[config.mk]
export PLATFORM = asap7
export DESIGN_NAME = scaler_dsp_top
export DESIGN_NICKNAME = d
export VERILOG_FILES = /design/src/rtl/scaler_dsp_top.sv
export SDC_FILE = /design/constraint.sdc
export NUM_CORES = 2
export LEC_CHECK = 0
export BUFFER_PORTS_ARGS = -buffer_cell BUFx2_ASAP7_75t_R
export CELL_PAD_IN_SITES_DETAIL_PLACEMENT = 0
export CELL_PAD_IN_SITES_GLOBAL_PLACEMENT = 2
export CORE_MARGIN = 1.2
export CORE_UTILIZATION = 38
export CORNER = WC
export DETAILED_ROUTE_END_ITERATION = 8
export PLACE_DENSITY = 0.76
export SKIP_CTS_REPAIR_TIMING = 1
export SLEW_MARGIN = 20
export SYNTH_ARGS = -nofsm -noshare
export SYNTH_HDL_FRONTEND = slang
export SYNTH_SLANG_ARGS = --single-unit
[constraint.sdc]
# times in ps, capacitances in fF
create_clock -name core_clk -period 1150 [get_ports core_clk]
set_input_delay 230 -clock core_clk [delete_from_list [all_inputs] [get_ports core_clk]]
set_output_delay 230 -clock core_clk [all_outputs]
set_load 0.5 [all_outputs]
[src/rtl/scaler_dsp_top.sv]
// Separable 4x4 polyphase scaler tap: vertical Q0.8 filter per column, then horizontal Q0.8 filter.
// Fixed 6-cycle latency, one result per cycle; no backpressure, so outputs must be taken when valid.
module scaler_dsp_top (
  input  logic         core_clk,
  input  logic         core_rst,
  input  logic         s_axis_scaler_valid,
  input  logic [127:0] s_axis_scaler_pixel,
  input  logic [31:0]  s_axis_scaler_coef_h,
  input  logic [31:0]  s_axis_scaler_coef_v,
  input  logic         s_axis_scaler_done,
  output logic         m_axis_core_valid,
  output logic [7:0]   m_axis_core_data,
  output logic         m_axis_core_done
);

  localparam int LAT = 6;

  // Bit i of each control pipe lines up with datapath stage i.
  logic [LAT:0] vld_pipe;
  logic [LAT:0] done_pipe;

  logic [7:0]  pix0 [4][4];
  logic [7:0]  cv0  [4];
  logic [7:0]  ch0  [4];
  logic [7:0]  ch1  [4];
  logic [7:0]  ch2  [4];
  logic [7:0]  ch3  [4];
  logic [15:0] pv1  [4][4];
  logic [17:0] sv2  [4];
  logic [7:0]  v3   [4];
  logic [15:0] ph4  [4];
  logic [17:0] sh5;
  logic [7:0]  data6;

  function automatic logic [15:0] mul8(input logic [7:0] a, input logic [7:0] b);
    return {8'd0, a} * {8'd0, b};
  endfunction

  function automatic logic [17:0] sum4(input logic [15:0] a, input logic [15:0] b,
                                       input logic [15:0] c, input logic [15:0] d);
    return 18'(a) + 18'(b) + 18'(c) + 18'(d);
  endfunction

  // Round half up from Q.8 and clamp; 4*255*255+128 still fits in 18 bits.
  function automatic logic [7:0] round_sat(input logic [17:0] s);
    logic [17:0] t;
    t = s + 18'd128;
    return (|t[17:16]) ? 8'hff : t[15:8];
  endfunction

  always_ff @(posedge core_clk) begin
    if (core_rst) begin
      vld_pipe  <= '0;
      done_pipe <= '0;
      data6     <= '0;
    end else begin
      vld_pipe  <= {vld_pipe[LAT-1:0], s_axis_scaler_valid};
      done_pipe <= {done_pipe[LAT-1:0], s_axis_scaler_done};
      if (vld_pipe[LAT-1]) begin
        data6 <= round_sat(sh5);
      end
    end
  end

  // Datapath carries no reset; only the control pipes decide what is visible.
  always_ff @(posedge core_clk) begin
    for (int r = 0; r < 4; r++) begin
      cv0[r] <= s_axis_scaler_coef_v[8*r +: 8];
      ch0[r] <= s_axis_scaler_coef_h[8*r +: 8];
      for (int c = 0; c < 4; c++) begin
        pix0[r][c] <= s_axis_scaler_pixel[8*(4*r+c) +: 8];
        pv1[r][c]  <= mul8(cv0[r], pix0[r][c]);
      end
    end
    for (int c = 0; c < 4; c++) begin
      ch1[c] <= ch0[c];
      ch2[c] <= ch1[c];
      ch3[c] <= ch2[c];
      sv2[c] <= sum4(pv1[0][c], pv1[1][c], pv1[2][c], pv1[3][c]);
      v3[c]  <= round_sat(sv2[c]);
      ph4[c] <= mul8(ch3[c], v3[c]);
    end
    sh5 <= sum4(ph4[0], ph4[1], ph4[2], ph4[3]);
  end

  assign m_axis_core_valid = vld_pipe[LAT];
  assign m_axis_core_done  = done_pipe[LAT];
  assign m_axis_core_data  = data6;

endmodule

### Word level (Yosys, flattened, before mapping)

Memories as Yosys holds them, arrays and structs flattened.
Index checks and enable logic that the tools add are counted.

* muxes and demuxes: 5
* add/sub/neg operators: 20
* reductions and logical operators: 5
* $mul: 20

Operator list (number)
* multiplier 8 x 8 -> 16 bit: 20
* adder 18 x 16 -> 18 bit: 7
* adder 18 x 8 -> 18 bit, second input constant: 5
* adder 16 x 16 -> 17 bit: 5
* adder 17 x 16 -> 18 bit: 3
* two-way mux 8 bit: 5
* OR reduction 2 bit: 5

* bits in writable memories: 712
* output and inout bits: 10
* memories kept: 10
* register bits after elaboration: 40

Memories
* pv1: words 4, width 64, read ports 4, clocked after Yosys merged registers in 0, wr ports 4, RTL line 28 `logic [15:0] pv1 [4][4];`
* pix0: words 4, width 32, read ports 4, clocked after Yosys merged registers in 0, wr ports 4, RTL line 22 `logic [7:0] pix0 [4][4];`
* sv2: words 4, width 18, read ports 4, clocked after Yosys merged registers in 0, wr ports 4, RTL line 29 `logic [17:0] sv2 [4];`
* ph4: words 4, width 16, read ports 4, clocked after Yosys merged registers in 0, wr ports 4, RTL line 31 `logic [15:0] ph4 [4];`
* ch0: words 4, width 8, read ports 4, clocked after Yosys merged registers in 0, wr ports 4, RTL line 24 `logic [7:0] ch0 [4];`
* ch1: words 4, width 8, read ports 4, clocked after Yosys merged registers in 0, wr ports 4, RTL line 25 `logic [7:0] ch1 [4];`
* 4 more memories

### Depth between registers and ports, before layout

* depth in word-level cells: 3
* gate-level depth with buffers: 24

### Worst setup path before layout

Ideal clock, no wire load.

* kind: reg2reg
* start point: memory cv0[0][2]
* end point: memory pv1[0][14] in the netlist's numbering
* path slack: -91.2 ps
* data required time: 1121.6 ps
* setup time: 28.4 ps
* arrival time: 1212.8 ps
* stages on the path, launching flop included: 24
* clock period less this slack: 1241.2 ps
* cells stage by stage: DFFHQNx1 > BUFx2 > BUFx2 > BUFx2 > BUFx2 > BUFx2 > NOR2x1 > FAx1 > INVx1 > FAx1 > XOR2x2 > FAx1 > INVx1 > FAx1 > MAJx2 > MAJx2 > MAJx2 > MAJx2 > OA21x2 > OA21x2 > OAI22x1 > MAJx2 > MAJx2 > XOR2x2

RTL lines
* start: declaration: RTL line 23 `logic [7:0] cv0 [4];`
* end: declaration: RTL line 28

==> impl_metrics.py <==
metrics = {
    "synth": {
        "ranking_of_synthesized_cells_by_area": "DFFHQNx1, FAx1, XNOR2x2, NOR2x1, INVx1",
        "synth_fp_nets": 8363,
        "async_reset_ff_share_pct": 0,
        "synth.distinct_cells": 42,
        "synth.cell_area_sq_um": 925,
        "ys_dominant_reg_cell": "DFFHQNx1",
        "avgSynthCellArea_sq_um": 0.126,
        "synth_seq_cells": 717,
        "ys.warnings.count": 1,
        "yosys.area.top_type": "DFFHQNx1",
        "sequential_to_total_area_share_from_yosys_stat_pct": 22.6,
        "yosysMostFrequentCell": "INVx1",
        "synth_cells": 7365,
        "top_cell_type_s_share_of_synthesized_area_pct": 22.6,
        "ys_top_cells_by_count": "INVx1, NOR2x1, FAx1",
    },
    "routing": {
        "route.m3.wl_microns": 10400,
        "first_pass_iters": 4,
        "final_antenna_net_count": 0,
        "initialDrtViolationCount": 1026,
        "detail_route.wl_per_cell_microns": 2.34,
        "wl_m2_microns": 7230,
        "drt_wl_total_microns": 18800,
        "routed-wl-m4_microns": 805,
        "drt_drc_violations_left": 0,
        "via_count": 53700,
        "viasPerCell": 6.68,
    },
    "final_layout": {
        "area_growth_pct": 5.97,
        "num-fill-cells": 11800,
        "drive_above_1_share_pct": 34.9,
        "sequential_cell_area_sq_um": 210,
        "number_of_inserted_diodes": 0,
        "final_net_count": 8548,
        "multiInputGateArea_sq_um": 624,
    },
    "critical_path": {
        "critical_path.startpoint": "cv0[0][2]",
        "rr_startpoint": "cv0[0][2]",
        "rr_endpoint": "pv1[0][14]",
        "worstSetupPathType": "reg -> reg",
        "number_of_cells_traversed_by_the_worst_register_to_register_path": 19,
        "worst_setup_path_start_kind": "flip-flop",
        "cp_max_fo": 10,
        "worst-r2r-setup-slack_ps": 36,
        "cp.arrival_ps": 1224,
        "critical_path.endpoint_type": "flip-flop",
        "crit_path_end": "pv1[0][14]",
        "worst_ep_required_time_ps": 1260,
    },
    "floorplan": {
        "rows": 182,
        "die_x_microns": 51.7,
        "core_region_area_sq_mm": 0.00242,
        "initial_core_util_pct": 38.2,
        "top_level_ports": 206,
        "die_h_microns": 51.7,
        "dieArea_sq_mm": 0.00268,
    },
    "placed_design": {
        "placement.io_buffers": 205,
        "place.gp.congestion": 0.575,
        "dp_hpwl_microns": 16000,
    },
    "sta": {
        "tightestPinTransition_ps": 226,
        "fin_skew_ps": 15.6,
        "grt_setup_unrepaired": "false",
        "maxSlewHeadroom_pct": 29.3,
        "setup_viol": 0,
        "final.hold.worst_slack_ps": 56.5,
        "timing.final.crit_period_ps": 1114,
        "final_hold_violating_endpoints": 0,
        "post-route-period-util_pct": 96.8,
        "max_freq_ghz": 0.898,
        "report.final.slew_viol_count": 0,
    },
    "run": {
        "cap_violations": 0,
    },
    "worst_hold_path": {
        "min_path_type": "reg -> reg",
        "hold_path_depth": 1,
    },
    "global_routing": {
        "global_route.usage.total_pct": 8.57,
        "grt_first_pass_wirelength_microns": 29200,
        "gr-total-overflow": 0,
        "first_global_vias": 53300,
        "maximum_number_of_pins_on_one_net_before_global_route_repair": 36,
    },
    "cts": {
        "clock_latency_ps": 134,
        "cts_buffer_depth": 3,
        "path_clk_slew_ps": 21,
        "htree_num_levels": 2,
        "cts.sinks": 717,
        "cts_inserted_buffers": 48,
        "root_buffer": "BUFx16f",
        "cts_tree": "done",
    },
    "status": {
        "status": "finished, final reports clean",
    },
}
==> metal layers <==
layer | up-vias | part of all wire [%] | track usage (%)
M7 | - | 0 | 0
M6 | 0 | 0 | 0
M5 | 0 | 1.8 | 1.13
M4 | 226 | 4.3 | 1.17
M3 | 1422 | 55 | 19.8
M2 | 31500 | 38 | 19.0
M1 | 20600 | - | -
==> final cells by class <==
| class | instances | area share, % |
|---|---|---|
| clock buffer | 62 | 2.44 |
| sequential | 717 | 21.4 |
| multi-input combinational | 4789 | 63.6 |
| clock inverter | 26 | 0.531 |
| tap | 456 | 1.36 |
| timing repair buffer | 499 | 3.98 |
| inverter | 1495 | 6.67 |
==> per-stage QoR <==
step | instances | utilization [%] | instance area, sq um | setup TNS (ps) | setup slack, ps
4_1_cts | 8021 | 40.4 | 978 | 0 | 27.3
3_5_place_dp | 7933 | 39.2 | 949 | 0 | 35.1
3_3_place_gp | 7926 | 39.2 | 948 | 0 | 41.6
2_1_floorplan | 7365 | - | 925 | -14.7 | -14.7
6_report | 8044 | 40.5 | 980 | 0 | 36.3
5_1_grt | 8044 | 40.5 | 980 | 0 | 1.27
==> registers in the layout (all words and copies together), names as in the netlist <==
register          cells
v3                   32
ch2                  32
sh5                  11
sv2                  44
pix0                128
vld_pipe              7
done_pipe             7
pv1                 256
cv0                  32
m_axis_core_data      8
ph4                  64
ch1                  32
ch0                  32
ch3                  32
==> worst max-delay path: stages (launching register included) <==
cell and delay [ps]:
DFFHQNx2 138, BUFx2 76, NOR2x1 36, XNOR2x2 62
XNOR2x2 46, XNOR2x2 58, XOR2x2 45, FAx1 120
INVx1 41, FAx1 46, MAJx2 54, MAJx2 48
MAJx2 46, MAJx2 52, OA21x2 41, OA21x2 37
OAI22x1 29, MAJx2 45, MAJx2 34, XOR2x2 34
==> cells in the final DEF (no fill, tap or decap), drive strengths merged, types with 79 or more instances in the layout <==
master / n
AND2: 113
OR2: 227
NOR2: 1316
INV: 1510
MAJ: 419
FA: 802
OA21: 149
DFFHQN: 717
AO21: 145
XNOR2: 729
BUF: 561
NAND2: 79
XOR2: 314
OR3: 140
==> cell families (layout without fill, tap and decap cells) <==
group / count (synthesis) / after routing / share of synthesized area, %
simple gates: 2002 / 2002 / 19.2
buf+inv: 1859 / 2082 / 9.95
fa+ha+maj: 1221 / 1221 / 23.7
xor+xnor: 1043 / 1043 / 18.1
flops: 717 / 717 / 22.6
compound gates: 523 / 523 / 6.51
==> worst min path at each step <==
stage,slack (ps),end,from
after floorplan,63,ch1[0][0],ch0[0][0]
after global placement,64,ch3[0][6],ch2[0][6]
after detailed placement,63,ch3[0][6],ch2[0][6]
after CTS,57,ch3[0][6],ch2[0][6]
after global routing,61,ch3[0][6],ch2[0][6]
final,57,ch3[0][6],ch2[0][6]
Power is left out: the tool's default activity adds up to more than one toggle a clock period on the data nets, which glitch-free logic cannot reach.
